[config.mk]
export PLATFORM = ihp-sg13g2
export DESIGN_NAME = tmds_soft_serializer
export DESIGN_NICKNAME = d
export VERILOG_FILES = /design/src/rtl/tmds_pkg.sv /design/src/rtl/sync_word_fifo.sv /design/src/rtl/tmds_soft_serializer.sv
export SDC_FILE = /design/constraint.sdc
export NUM_CORES = 1
export LEC_CHECK = 0
export BUFFER_PORTS_ARGS = -buffer_cell sg13g2_buf_2
export CORE_MARGIN = 20
export CORE_UTILIZATION = 46
export DETAILED_ROUTE_END_ITERATION = 10
export HOLD_SLACK_MARGIN = 0.12
export PLACE_DENSITY = 0.68
export SYNTH_ARGS = -nofsm -noshare
export SYNTH_HDL_FRONTEND = slang
export SYNTH_SLANG_ARGS = --single-unit
[constraint.sdc]
create_clock -name clk_serial -period 1.5 [get_ports clk_serial]
set_input_delay 0.075 -clock clk_serial [delete_from_list [all_inputs] [get_ports clk_serial]]
set_output_delay 0.075 -clock clk_serial [all_outputs]
set_load 0.01 [all_outputs]
[src/rtl/tmds_pkg.sv]
// Shared TMDS constants and serializer state type.
// Control symbols and the clock-lane pattern are the standard 10-bit TMDS code words.
package tmds_pkg;

  localparam int TMDS_WIDTH = 10;

  localparam logic [TMDS_WIDTH-1:0] TMDS_CTRL_00     = 10'b1101010100;
  localparam logic [TMDS_WIDTH-1:0] TMDS_CTRL_01     = 10'b0010101011;
  localparam logic [TMDS_WIDTH-1:0] TMDS_CTRL_10     = 10'b0101010100;
  localparam logic [TMDS_WIDTH-1:0] TMDS_CTRL_11     = 10'b1010101011;
  localparam logic [TMDS_WIDTH-1:0] TMDS_CLK_PATTERN = 10'b0000011111;

  typedef enum logic {
    STOP = 1'b0,
    RUN  = 1'b1
  } ser_state_t;

endpackage

[src/rtl/sync_word_fifo.sv]
// Single-clock word FIFO with occupancy count; read data is the head word (show-ahead).
// Push when full and pop when empty are ignored.
module sync_word_fifo #(
  parameter int WIDTH = 40,
  parameter int DEPTH = 4,
  localparam int AW = $clog2(DEPTH),
  localparam int LW = AW + 1
) (
  input  logic             clk,
  input  logic             rst,
  input  logic             push,
  input  logic [WIDTH-1:0] wr_data,
  input  logic             pop,
  output logic [WIDTH-1:0] rd_data,
  output logic [LW-1:0]    level,
  output logic             full,
  output logic             empty
);

  logic [WIDTH-1:0] mem [DEPTH];
  logic [AW-1:0]    wr_ptr;
  logic [AW-1:0]    rd_ptr;
  logic             do_push;
  logic             do_pop;

  assign do_push = push && !full;
  assign do_pop  = pop && !empty;
  // DEPTH is a power of two, so the level MSB is set only when level == DEPTH.
  assign full    = level[AW];
  assign empty   = (level == '0);
  assign rd_data = mem[rd_ptr];

  always_ff @(posedge clk or posedge rst) begin
    if (rst) begin
      wr_ptr <= '0;
      rd_ptr <= '0;
      level  <= '0;
    end else begin
      if (do_push) wr_ptr <= wr_ptr + AW'(1);
      if (do_pop)  rd_ptr <= rd_ptr + AW'(1);
      case ({do_push, do_pop})
        2'b10:   level <= level + LW'(1);
        2'b01:   level <= level - LW'(1);
        default: level <= level;
      endcase
    end
  end

  always_ff @(posedge clk) begin
    if (do_push) mem[wr_ptr] <= wr_data;
  end

endmodule

[src/rtl/tmds_soft_serializer.sv]
// Multi-lane parallel-to-serial stage in the serial clock domain: FIFO-buffered symbol words,
// shared bit counter, per-lane shift registers, idle insertion with a saturating underflow count.
module tmds_soft_serializer
  import tmds_pkg::*;
#(
  parameter int                              CHANNELS  = 4,
  parameter int                              WIDTH     = TMDS_WIDTH,
  parameter int                              DEPTH     = 4,
  parameter bit                              LSB_FIRST = 1'b1,
  parameter logic [CHANNELS*WIDTH-1:0]       IDLE_WORD = {TMDS_CLK_PATTERN, {3{TMDS_CTRL_00}}},
  parameter int                              UFLOW_W   = 16,
  localparam int                             CW        = CHANNELS * WIDTH,
  localparam int                             LW        = $clog2(DEPTH) + 1,
  localparam int                             BW        = $clog2(WIDTH)
) (
  input  logic                clk_serial,
  input  logic                rst,
  input  logic                enable,
  input  logic                in_valid,
  output logic                in_ready,
  input  logic [CW-1:0]       in_data,
  output logic [CHANNELS-1:0] ser_out,
  output logic                word_strobe,
  output logic [LW-1:0]       fifo_level,
  output logic [UFLOW_W-1:0]  underflow_cnt,
  output logic                running,
  output ser_state_t          state_dbg
);

  // Handshake: a word is accepted on any edge where in_valid && in_ready; in_ready depends
  // only on the registered FIFO level, never on in_valid.

  localparam logic [BW-1:0] LAST_BIT = BW'(WIDTH - 1);

  ser_state_t       state;
  ser_state_t       state_nxt;
  logic [BW-1:0]    bit_cnt;
  logic             fresh;
  logic             load_due;
  logic             load;
  logic             fifo_full;
  logic             fifo_empty;
  logic [CW-1:0]    fifo_head;
  logic [CW-1:0]    load_word;
  logic [WIDTH-1:0] lane_word [CHANNELS];
  logic [WIDTH-1:0] shreg     [CHANNELS];

  sync_word_fifo #(
    .WIDTH (CW),
    .DEPTH (DEPTH)
  ) u_fifo (
    .clk     (clk_serial),
    .rst     (rst),
    .push    (in_valid && in_ready),
    .wr_data (in_data),
    .pop     (load && !fifo_empty),
    .rd_data (fifo_head),
    .level   (fifo_level),
    .full    (fifo_full),
    .empty   (fifo_empty)
  );

  assign in_ready  = !fifo_full;
  assign running   = (state == RUN);
  assign state_dbg = state;
  assign load_word = fifo_empty ? IDLE_WORD : fifo_head;

  // fresh marks the first edge after entering RUN, which loads without waiting for the counter.
  assign load_due = fresh || (bit_cnt == LAST_BIT);

  always_comb begin
    state_nxt = state;
    load      = 1'b0;
    case (state)
      STOP: if (enable) state_nxt = RUN;
      RUN: begin
        if (load_due) begin
          if (enable) load = 1'b1;
          else        state_nxt = STOP;
        end
      end
      default: state_nxt = STOP;
    endcase
  end

  always_comb begin
    for (int k = 0; k < CHANNELS; k++) lane_word[k] = load_word[k*WIDTH +: WIDTH];
  end

  always_ff @(posedge clk_serial or posedge rst) begin
    if (rst) begin
      state         <= STOP;
      bit_cnt       <= '0;
      fresh         <= 1'b0;
      ser_out       <= '0;
      word_strobe   <= 1'b0;
      underflow_cnt <= '0;
      for (int k = 0; k < CHANNELS; k++) shreg[k] <= '0;
    end else begin
      state       <= state_nxt;
      word_strobe <= load;
      if (load) begin
        bit_cnt <= '0;
        fresh   <= 1'b0;
        for (int k = 0; k < CHANNELS; k++) begin
          if (LSB_FIRST) begin
            ser_out[k] <= lane_word[k][0];
            shreg[k]   <= lane_word[k] >> 1;
          end else begin
            ser_out[k] <= lane_word[k][WIDTH-1];
            shreg[k]   <= lane_word[k] << 1;
          end
        end
        if (fifo_empty && (underflow_cnt != '1)) underflow_cnt <= underflow_cnt + UFLOW_W'(1);
      end else if ((state == RUN) && (state_nxt == RUN)) begin
        bit_cnt <= bit_cnt + BW'(1);
        for (int k = 0; k < CHANNELS; k++) begin
          if (LSB_FIRST) begin
            ser_out[k] <= shreg[k][0];
            shreg[k]   <= shreg[k] >> 1;
          end else begin
            ser_out[k] <= shreg[k][WIDTH-1];
            shreg[k]   <= shreg[k] << 1;
          end
        end
      end else begin
        // Idle in STOP, or the stop edge that replaces a load: line held low.
        bit_cnt <= '0;
        ser_out <= '0;
        fresh   <= (state_nxt == RUN);
      end
    end
  end

endmodule

==> results of run 1 <==
-- flip-flops by register name (all words and copies together), names as in the netlist, 2 cells and up --
name	cells
u_fifo.mem	160
shreg	36
underflow_cnt	16
bit_cnt	4
ser_out	4
u_fifo.level	3
u_fifo.rd_ptr	2
u_fifo.wr_ptr	2
-- cell usage in the layout (no fill, tap or decap) --
cell type / n
mux4_1: 40
mux2_1: 162
nor3_2: 4
a21o_1: 17
nand2_1: 17
xnor2_1: 16
and2_1: 5
dfrbpq_1: 230
nand2b_1: 4
or4_2: 2
xor2_1: 4
dlygate4sd3_1: 43
and4_1: 3
a21oi_2: 1
or2_1: 1
buf_16: 32
o21ai_1: 8
and3_1: 1
buf_1: 54
a22oi_1: 5
nand3_1: 13
buf_8: 19
inv_1: 42
nor2_1: 8
nor2b_1: 6
a21oi_1: 15
buf_2: 95
a221oi_1: 33
buf_4: 6
tiehi: 160
and4_2: 1
nor4_1: 3
nand4_1: 6
nor2_2: 4
inv_2: 2
-- worst max-delay path: stages, from the launching register on --
cell,delay [ns]
dfrbpq_1,0.22
nor2b_1,0.14
a21oi_2,0.11
buf_1,0.11
o21ai_1,0.14
buf_8,0.12
buf_8,0.08
buf_1,0.14
a22oi_1,0.12
inv_1,0.05
-- worst paths after layout --
| path | startpoint | end |
|---|---|---|
| setup / recovery | bit_cnt[0] | shreg[8] |
| hold / removal | shreg[5] | shreg[5] |
| setup reg to reg | bit_cnt[0] | shreg[8] |
| hold reg to reg | shreg[5] | shreg[5] |
| max in group asynchronous | rst | shreg[10] |
| min in group asynchronous | rst | underflow_cnt[2] |
-- routing by layer --
metal / part of all wire / vias up / GRT usage / wire length [um]
Metal1: - / 3350 / - / -
Metal2: 0.52 / 2788 / 0.1573 / 15150
Metal3: 0.48 / 26 / 0.1140 / 13930
Metal4: 0.0032 / 0 / 0 / 94
Metal5: 0 / - / 0 / 0
-- area by class of cell --
cell class,count,area share
Timing Repair Buffer,208,0.09866
Inverter,43,0.01021
Tie cell,160,0.05027
Clock inverter,1,0.0003142
Clock buffer,41,0.07203
Sequential cell,230,0.4878
Multi-Input combinational cell,379,0.2807
-- power breakdown --
part           switching (mW)  internal, mW
combinational            2.07          3.36
clock                    1.79          3.54
sequential              0.907          12.0
total                    4.76          18.9
-- through the flow --
stage	hold WS, ns	util	worst slack, ns	instance area [um2]
detailed placement	0.2677	0.5254	0.1070	20720
CTS	0.2836	0.5855	0.09227	23090
global placement	0.2643	0.5254	0.1426	20720
floorplan	0.1637	-	0.2832	19740
global route	0.3032	0.5857	0.002687	23100
finish	0.2848	0.5857	0.1411	23100
-- cells by family (layout without fill, tap and decap cells) --
group,after synthesis,count (layout)
AOI/OAI and AO/OA,79,79
xor gates and xnor gates,20,20
buffers and inverters,96,293
DFF,230,230
muxes,202,202
other,1,160
and+or+nand+nor,78,78
-- repair_timing --
item	CTS	global route
hold endpoints to repair	168	0
endpoints found under the setup margin	0	6
gates resized for setup	0	1
hold buffers	43	0
==> results by group, run 1 <==
Clock tree
  • Clk root buf: buf_8
  • Worst-path clk slew: 0.02 ns
  • H-tree levels: 3
  • Inserted Clock Buffers: 38
  • Postcts setup bufs: 0
  • Clk Latency, worst-skew pair: 0.29 ns
  • CTS tree: done
  • Clk buf depth: 3
  • Clk sinks: 230

Floorplanning
  • IO Count: 71
  • Chip Width: 241.0 um
  • Die height: 241.0 um
  • Die area: 58070 um2
  • Tapcells: 0
  • Core area: slightly below 40000 um2
  • Initial Util: 0.4712
  • Std cell rows: 52

Yosys
  • Top cell type's share of synthesized area: 0.6064
  • XOR/XNOR Fraction of Synth Area: 0.01562
  • Mean Syn Cell Area: 26.32 um2
  • Multiplexer share of the synthesized area: 0.2402
  • Syn Inst Count: 706
  • Simple-gate share of the synthesized area: 0.04072
  • Mapped Area: 18580 um2
  • Post-synthesis sequential area ratio: 0.6064
  • Yosys reg bits: 230
  • Unique masters post-synth: 32
  • Leading area contributor after synthesis: dfrbpq_1
  • Largest family of logic cells by synthesized area: multiplexers
  • Compound-Gate Fraction of Synth Area: 0.05204
  • Most common cell in the synthesized netlist: dfrbpq_1
  • Area contributors post-synth: dfrbpq_1 61%, mux2_1 16%, mux4_1 8.2%
  • Ys flop type: dfrbpq_1
  • Synth cell count leaders: 230 x dfrbpq_1, 162 x mux2_1, 43 x inv_1, 40 x mux4_1, 33 x a221oi_1
  • Yosys warning total: 1

Job
  • Max cap viols: 0

Run status
  • Status: finished, final reports clean

Timing
  • Pins over their fanout limit: 0
  • Final hold viol count: 0
  • Peak Freq: 0.7359 GHz
  • Slew headroom: 0.8734
  • Fin crit share: 0.9060
  • RSZ-0062 raised after global routing: no
  • Setup TNS: 0 ns
  • Worst-Margin Slew: 0.3173 ns
  • Final Setup Violations: 0
  • Crit path time final: 1.359 ns
  • Final Skew: 0.006636 ns
  • Max-slew violations: 0

Worst setup path
  • Worst setup SP type: register
  • Worst R2R Path Depth: 9
  • R2R Setup Slk: between 0.1 and 0.15 ns
  • Max FO, Critical Path: 8
  • Critical path type: reg2reg
  • Critical Path AT: 1.53 ns
  • Worst EP required: 1.67 ns
  • Crit end category: register

Pwr
  • Pwr Density: 1026 nW/um2
  • Max VDD drop: ~13000 uV
  • PnR Total Power: around 24 mW
  • Leak Pwr: 1200 nW

Detailed routing
  • Via Count: 6164
  • Via density: 5.804
  • Wire per inst: approximately 27 um
  • 1st-iter DRT viols: around 230
  • DRC violations left: 0
  • 1st-pass router iterations: 4
  • Post-DRT Antenna Nets: 0
  • Final WL: 29170 um

Min path
  • Hold depth: 2
  • Hold WC Path Type: reg2reg

GRT
  • GRT overflow: 0
  • Initial antenna violation count: 0
  • Largest net degree at the start of global routing: 9
  • First-pass GRT wire length: 46040 um
  • Number of global-route vias before repair: 6903
  • Total track usage: 0.06674

Finish
  • Fraction of layout cells with a size suffix above 1: 0.1563
  • FILL cells: 1917
  • Nets: approximately 1100
  • Layout Cells excl Fill: 1062
  • Footprint of the multi-input gates: between 6000 and 7000 um2
  • Area grow syn2layout: 24.30%
  • Seq. cell area: 11270 um2
  • ANT cells: 0

Placement
  • GPL Wtd Cong: 0.4964
  • Count of input and output buffers: 70
  • DPL Wire Length: 21470 um
  • Post-Place Cells: between 900 and 1000
Power figures use the tool's default switching activity.
==> run 2, diff against run 1 <==
--- a/config.mk
+++ b/config.mk
@@ -10,7 +10,7 @@
 export CORE_UTILIZATION = 46
 export DETAILED_ROUTE_END_ITERATION = 10
 export HOLD_SLACK_MARGIN = 0.12
-export PLACE_DENSITY = 0.68
+export PLACE_DENSITY = 0.72
 export SYNTH_ARGS = -nofsm -noshare
 export SYNTH_HDL_FRONTEND = slang
 export SYNTH_SLANG_ARGS = --single-unit
==> results by group, run 2 (synthesis gave the netlist of run 1 again) <==
Timing
  • Worst-Margin Slew: 0.2989 ns
  • Slew headroom: 0.8808
  • Setup TNS: 0 ns
  • Peak Freq: 0.7148 GHz
  • Pins over their fanout limit: 0
  • Final Skew: about 0.008 ns
  • Max-slew violations: 0
  • RSZ-0062 raised after global routing: no
  • Fin crit share: 0.9327
  • Crit path time final: about 1.4 ns
  • Final hold viol count: 0
  • Final Setup Violations: 0

Job
  • Max cap viols: 0

Finish
  • ANT cells: 0
  • Largest registers: u_fifo.mem x160, shreg x36, underflow_cnt x16
  • Footprint of the multi-input gates: 6477 um2
  • Seq. cell area: between 10000 and 15000 um2
  • Fraction of layout cells with a size suffix above 1: 0.1484
  • Max reg flops: 160
  • Area grow syn2layout: 23.64%
  • Most common cell after layout, fill and taps aside: dfrbpq_1
  • Highest-count cells in the layout ignoring fill and taps: 230 x dfrbpq_1, 162 x mux2_1, 160 x tiehi
  • FILL cells: 1878
  • Most flop-heavy register: u_fifo.mem
  • Nets: 1100

Detailed routing
  • Via Count: 6160
  • Post-DRT Antenna Nets: 0
  • Via density: 5.822
  • Metal3 WL: 13730 um
  • WL Metal2: between 15000 and 20000 um
  • Uppermost layer routed: Metal4
  • Metal4 Routed Length: 121 um
  • Wire per inst: 28.88 um
  • 1st-iter DRT viols: 261
  • 1st-pass router iterations: 4
  • DRC violations left: 0
  • Final WL: 30550 um

Floorplanning
  • Tapcells: 0
  • IO Count: 71
  • Chip Width: 241.0 um
  • Initial Util: 0.4712
  • Core area: roughly 40000 um2
  • Std cell rows: 52
  • Die height: 241.0 um
  • Die area: 58070 um2

Clock tree
  • Clk buf depth: 3
  • Inserted Clock Buffers: 38
  • Postcts setup bufs: 0
  • Clk sinks: 230
  • Clk Latency, worst-skew pair: around 0.30 ns
  • CTS tree: done
  • Clk root buf: buf_8
  • H-tree levels: 3
  • Worst-path clk slew: 0.03 ns

Pwr
  • Power share of the clock group: 0.224
  • Comb power frac: 0.228
  • Leak Pwr: 1215 nW
  • Pint: 18.87 mW
  • PnR Total Power: around 24 mW
  • NetSw: 4.847 mW
  • Max VDD drop: between 10000 and 15000 uV
  • Sw Ratio: 0.2044
  • Seq pwr share: 0.548
  • Pwr Density: around 1000 nW/um2

GRT
  • Largest net degree at the start of global routing: 9
  • Initial antenna violation count: 0
  • Total track usage: 0.06979
  • First-pass GRT wire length: ~47000 um
  • GRT overflow: 0
  • Number of global-route vias before repair: 6934

Min path
  • Hold depth: 2
  • Hold endpoint: shreg[6]
  • Hold Path Origin: shreg[6]
  • Hold WC Path Type: reg2reg

Run status
  • Status: finished, final reports clean

Worst setup path
  • Worst EP required: 1.68 ns
  • Reg2reg end: shreg[1]
  • Reg-to-Reg Start: bit_cnt[0]
  • Worst R2R Path Depth: 8
  • Critical Path AT: 1.58 ns
  • Crit end category: register
  • Max FO, Critical Path: 8
  • Critical path type: reg2reg
  • R2R Setup Slk: 0.10 ns
  • Worst setup SP type: register

Placement
  • GPL Wtd Cong: 0.4923
  • DPL Wire Length: roughly 22000 um
  • Count of input and output buffers: 70
run 2: critical path, stage by stage, from the launching register on:
cell and delay [ns]:
dfrbpq_1 0.23, nor2b_1 0.14, a21oi_1 0.13, buf_1 0.14
nor3_2 0.12, buf_8 0.11, buf_1 0.17, a221oi_1 0.11
a21o_1 0.13
run 2: power groups by stage:
| stage | Clock, mW | Combinational [mW] | Sequential [mW] |
|---|---|---|---|
| final | 5.32 | 5.40 | 13.0 |
| after detailed placement | 0 | 5.33 | 13.1 |
| after global routing | 5.58 | 5.85 | 13.2 |
| after CTS | 5.38 | 5.44 | 13.0 |
| after global placement | 0 | 5.25 | 13.0 |
| after floorplan | 0 | 4.30 | 12.7 |
run 2: worst max path at each step:
stage	startpoint	endpoint	slack, ns	cells after the start
after global routing	u_fifo.level[1]	underflow_cnt[11]	0.007	6
after global placement	bit_cnt[0]	shreg[6]	0.19	8
final	bit_cnt[0]	shreg[1]	0.10	8
after detailed placement	bit_cnt[0]	shreg[1]	0.14	8
after CTS	bit_cnt[0]	shreg[23]	0.1	7
after floorplan	u_fifo.level[0]	underflow_cnt[6]	0.28	6
run 2: final cells by class:
cell class / count / share of cell area
flip-flops and latches: 230 / 0.4904
clock inverters: 1 / 0.0003159
tie cells: 160 / 0.05055
repair buffers: 204 / 0.09406
clock buffers: 41 / 0.07242
inverters: 43 / 0.01027
multi-input cells: 379 / 0.2819
run 2: metrics by stage:
step	worst slack (ns)	util	hold WS, ns	instance area [um2]	instances
6_report	0.1009	0.5825	0.2861	22970	1058
2_1_floorplan	0.2832	-	0.1637	19740	865
4_1_cts	0.09809	0.5824	0.2844	22970	1058
3_3_place_gp	0.1886	0.5223	0.2611	20600	973
3_5_place_dp	0.1385	0.5223	0.2629	20600	973
5_1_grt	0.007236	0.5825	0.2924	22970	1058
run 2: metal layers:
metal   up-vias  track usage
Metal5        -            0
Metal4        0    0.0002251
Metal3       34       0.1145
Metal1     3342            -
Metal2     2784       0.1703
run 2: timing repair:
action | in CTS | in global routing
hold endpoints to repair | 170 | 0
hold buffers | 43 | 0
endpoints found under the setup margin | 0 | 3
resized for setup | 0 | 2
==> run 3, diff against run 2 <==
--- a/config.mk
+++ b/config.mk
@@ -7,10 +7,11 @@
 export LEC_CHECK = 0
 export BUFFER_PORTS_ARGS = -buffer_cell sg13g2_buf_2
 export CORE_MARGIN = 20
-export CORE_UTILIZATION = 46
+export CORE_UTILIZATION = 47
 export DETAILED_ROUTE_END_ITERATION = 10
 export HOLD_SLACK_MARGIN = 0.12
-export PLACE_DENSITY = 0.72
+export PLACE_DENSITY = 0.73
 export SYNTH_ARGS = -nofsm -noshare
 export SYNTH_HDL_FRONTEND = slang
+export SYNTH_HIERARCHICAL = 1
 export SYNTH_SLANG_ARGS = --single-unit
==> results by group, run 3 <==
Timing
  • Fin crit share: 0.9499
  • Peak Freq: 0.7018 GHz
  • Post-layout worst setup margin: around 0.075 ns
  • Final Skew: 0.008098 ns
  • Pins over their fanout limit: 0
  • Setup TNS: 0 ns
  • Slew headroom: 0.8781
  • Final Setup Violations: 0
  • RSZ-0062 raised after global routing: no
  • Crit path time final: 1.425 ns
  • Max-slew violations: 0
  • Worst-Margin Slew: around 0.31 ns
  • Final hold viol count: 0

Worst setup path
  • Reg2reg end: u_fifo/mem[1][13]
  • CP most frequent cell: buf_2
  • Worst EP required: 1.67 ns
  • Crit end category: register
  • Cell depth of the worst setup path: 9
  • Reg-to-Reg Start: u_fifo/level[2]
  • Worst setup SP type: input port
  • CP Buf/Inv Count: 4
  • CP cell instances: dlygate4sd3_1 -> buf_2 -> nor2b_1 -> nor2b_2 -> nand2_2 -> nor2_2 -> buf_2 -> buf_4 -> mux2_1
  • Top cell family by delay on the critical path: buffers and inverters
  • R2R Setup Slk: ~0.13 ns
  • Start point of the critical path: in_valid
  • Crit-path max cell delay: 0.34 ns
  • Critical Path AT: between 1.5 and 2 ns
  • CP endpoint: u_fifo/mem[1][13]
  • Critical path type: in2reg
  • Crit path max-delay cell type: dlygate4sd3_1
  • Max FO, Critical Path: 8
  • Worst R2R Path Depth: 7

Floorplanning
  • Tapcells: 0
  • Chip Width: 240.9 um
  • IO Count: 71
  • Initial Util: 0.4810
  • Core area: 39440 um2
  • Std cell rows: 52
  • Die area: 58040 um2
  • Die height: 240.9 um

Detailed routing
  • 1st-iter DRT viols: 244
  • 1st-pass router iterations: 4
  • Metal3 WL: 14470 um
  • Post-DRT Antenna Nets: 0
  • WL Metal2: between 15000 and 20000 um
  • Wire per inst: approximately 28 um
  • DRC violations left: 0
  • Final WL: 31110 um
  • Metal4 Routed Length: 600 um
  • Via Count: 6391
  • Via density: 5.794

Finish
  • ANT cells: 0
  • Most common cell after layout, fill and taps aside: dfrbpq_1
  • Nets: 1145
  • Largest registers: u_fifo/mem x160, shreg x36, underflow_cnt x16
  • FILL cells: 1890
  • Max reg flops: 160
  • Fraction of layout cells with a size suffix above 1: 0.1451
  • Highest-count cells in the layout ignoring fill and taps: 230 x dfrbpq_1, 179 x mux2_1, 160 x tiehi
  • Most flop-heavy register: u_fifo/mem
  • Area grow syn2layout: 22.75%

Yosys
  • Unique masters post-synth: 34
  • Area contributors post-synth: dfrbpq_1 59%, mux2_1 17%, mux4_1 8.0%
  • Top cell type's share of synthesized area: 0.5939
  • Synth cell count leaders: 230 x dfrbpq_1, 179 x mux2_1, 61 x nor2_1, 40 x mux4_1, 33 x inv_1
  • Post-synthesis sequential area ratio: 0.5939
  • Leading area contributor after synthesis: dfrbpq_1
  • Syn Inst Count: 747
  • Mapped Area: 18970 um2
  • Most common cell in the synthesized netlist: dfrbpq_1
  • Mean Syn Cell Area: 25.40 um2
  • Yosys reg bits: 230
  • Yosys warning total: 4
  • Ys flop type: dfrbpq_1

GRT
  • Total track usage: 0.07197
  • Number of global-route vias before repair: 7122
  • Largest net degree at the start of global routing: 9
  • Initial antenna violation count: 0
  • GRT overflow: 0
  • First-pass GRT wire length: 49170 um

Clock tree
  • PostCTS Resize Cnt: 0
  • H-tree levels: 3
  • Inserted Clock Buffers: 38
  • Worst-path clk slew: 0.02 ns
  • Clk sinks: 230
  • CTS tree: done
  • Clk Latency, worst-skew pair: 0.29 ns
  • Postcts setup bufs: 0
  • Clk root buf: buf_8
  • Clk buf depth: 3
  • CTS Hold Buffers Added: 43

Placement
  • DPL Wire Length: 23100 um
  • Count of input and output buffers: 70
  • GPL Wtd Cong: 0.5168
  • Place WS: 0.1334 ns

Pwr
  • Leak Pwr: 1187 nW
  • Pwr Density: between 900 and 1000 nW/um2
  • Max VDD drop: about 23000 uV

Min path
  • Hold WC Path Type: reg2reg
  • Hold Path Origin: shreg[28]

Run status
  • Status: finished, final reports clean

Job
  • Max cap viols: 0
## run 3: cells by family (layout without fill, tap and decap cells)
logic type,Yosys count,in the layout,share of synthesized area
DFF,230,230,0.5939
muxes,219,219,0.2515
and+or+nand+nor,160,160,0.07470
buffers and inverters,78,275,0.04314
AOI/OAI and AO/OA,41,41,0.02253
xor gates and xnor gates,18,18,0.01377
other,1,160,0.0003826
## run 3: worst min path at each step
stage | end | slack (ns) | cells past startpoint
3_5_place_dp | shreg[28] | 0.28 | 2
5_1_grt | shreg[28] | 0.30 | 2
4_1_cts | shreg[38] | 0.29 | 2
2_1_floorplan | fresh | 0.19 | 2
3_3_place_gp | shreg[18] | 0.28 | 2
6_report | shreg[28] | 0.29 | 2
## run 3: per-stage QoR
step | hold slack, ns | util | cells | power (mW) | cell area [um2]
global placement | 0.2759 | 0.5303 | 1018 | 17.20 | 20910
finish | 0.2931 | 0.5905 | 1103 | 22.61 | 23290
detailed placement | 0.2809 | 0.5303 | 1018 | 17.30 | 20910
global route | 0.3043 | 0.5905 | 1103 | 23.50 | 23290
CTS | 0.2909 | 0.5905 | 1103 | 22.76 | 23290
floorplan | 0.1894 | - | 906 | 16.04 | 20130
## run 3: worst reg2reg max path, delay by kind of cell (launching register included)
| kind | cells | stage delay, ns |
|---|---|---|
| DFF | 1 | 0.19 |
| and+or+nand+nor | 4 | 0.56 |
| muxes | 1 | 0.17 |
| buffers and inverters | 2 | 0.34 |
## run 3: power breakdown
part	switching (mW)	internal (mW)	total [mW]
logic	1.70	2.82	4.52
registers	0.924	11.8	12.7
clock network	1.81	3.54	5.35
## run 3: per-layer routing
layer | vias up | share of wire | global-route usage
Metal5 | - | 0.00016 | 0
Metal4 | 2 | 0.019 | 0.001051
Metal3 | 76 | 0.47 | 0.1219
Metal2 | 2875 | 0.52 | 0.1699
Metal1 | 3438 | - | -
## run 3: final cells by class
| class | count | area (um2) | share of cell area |
|---|---|---|---|
| Clock buffer | 41 | 1664 | 0.07145 |
| Clock inverter | 1 | 7.258 | 0.0003116 |
| Inverter | 34 | 190.5 | 0.008181 |
| Multi-Input combinational cell | 438 | 6882 | 0.2955 |
| Sequential cell | 230 | 11270 | 0.4838 |
| Tie cell | 160 | 1161 | 0.04986 |
| Timing Repair Buffer | 199 | 2116 | 0.09085 |
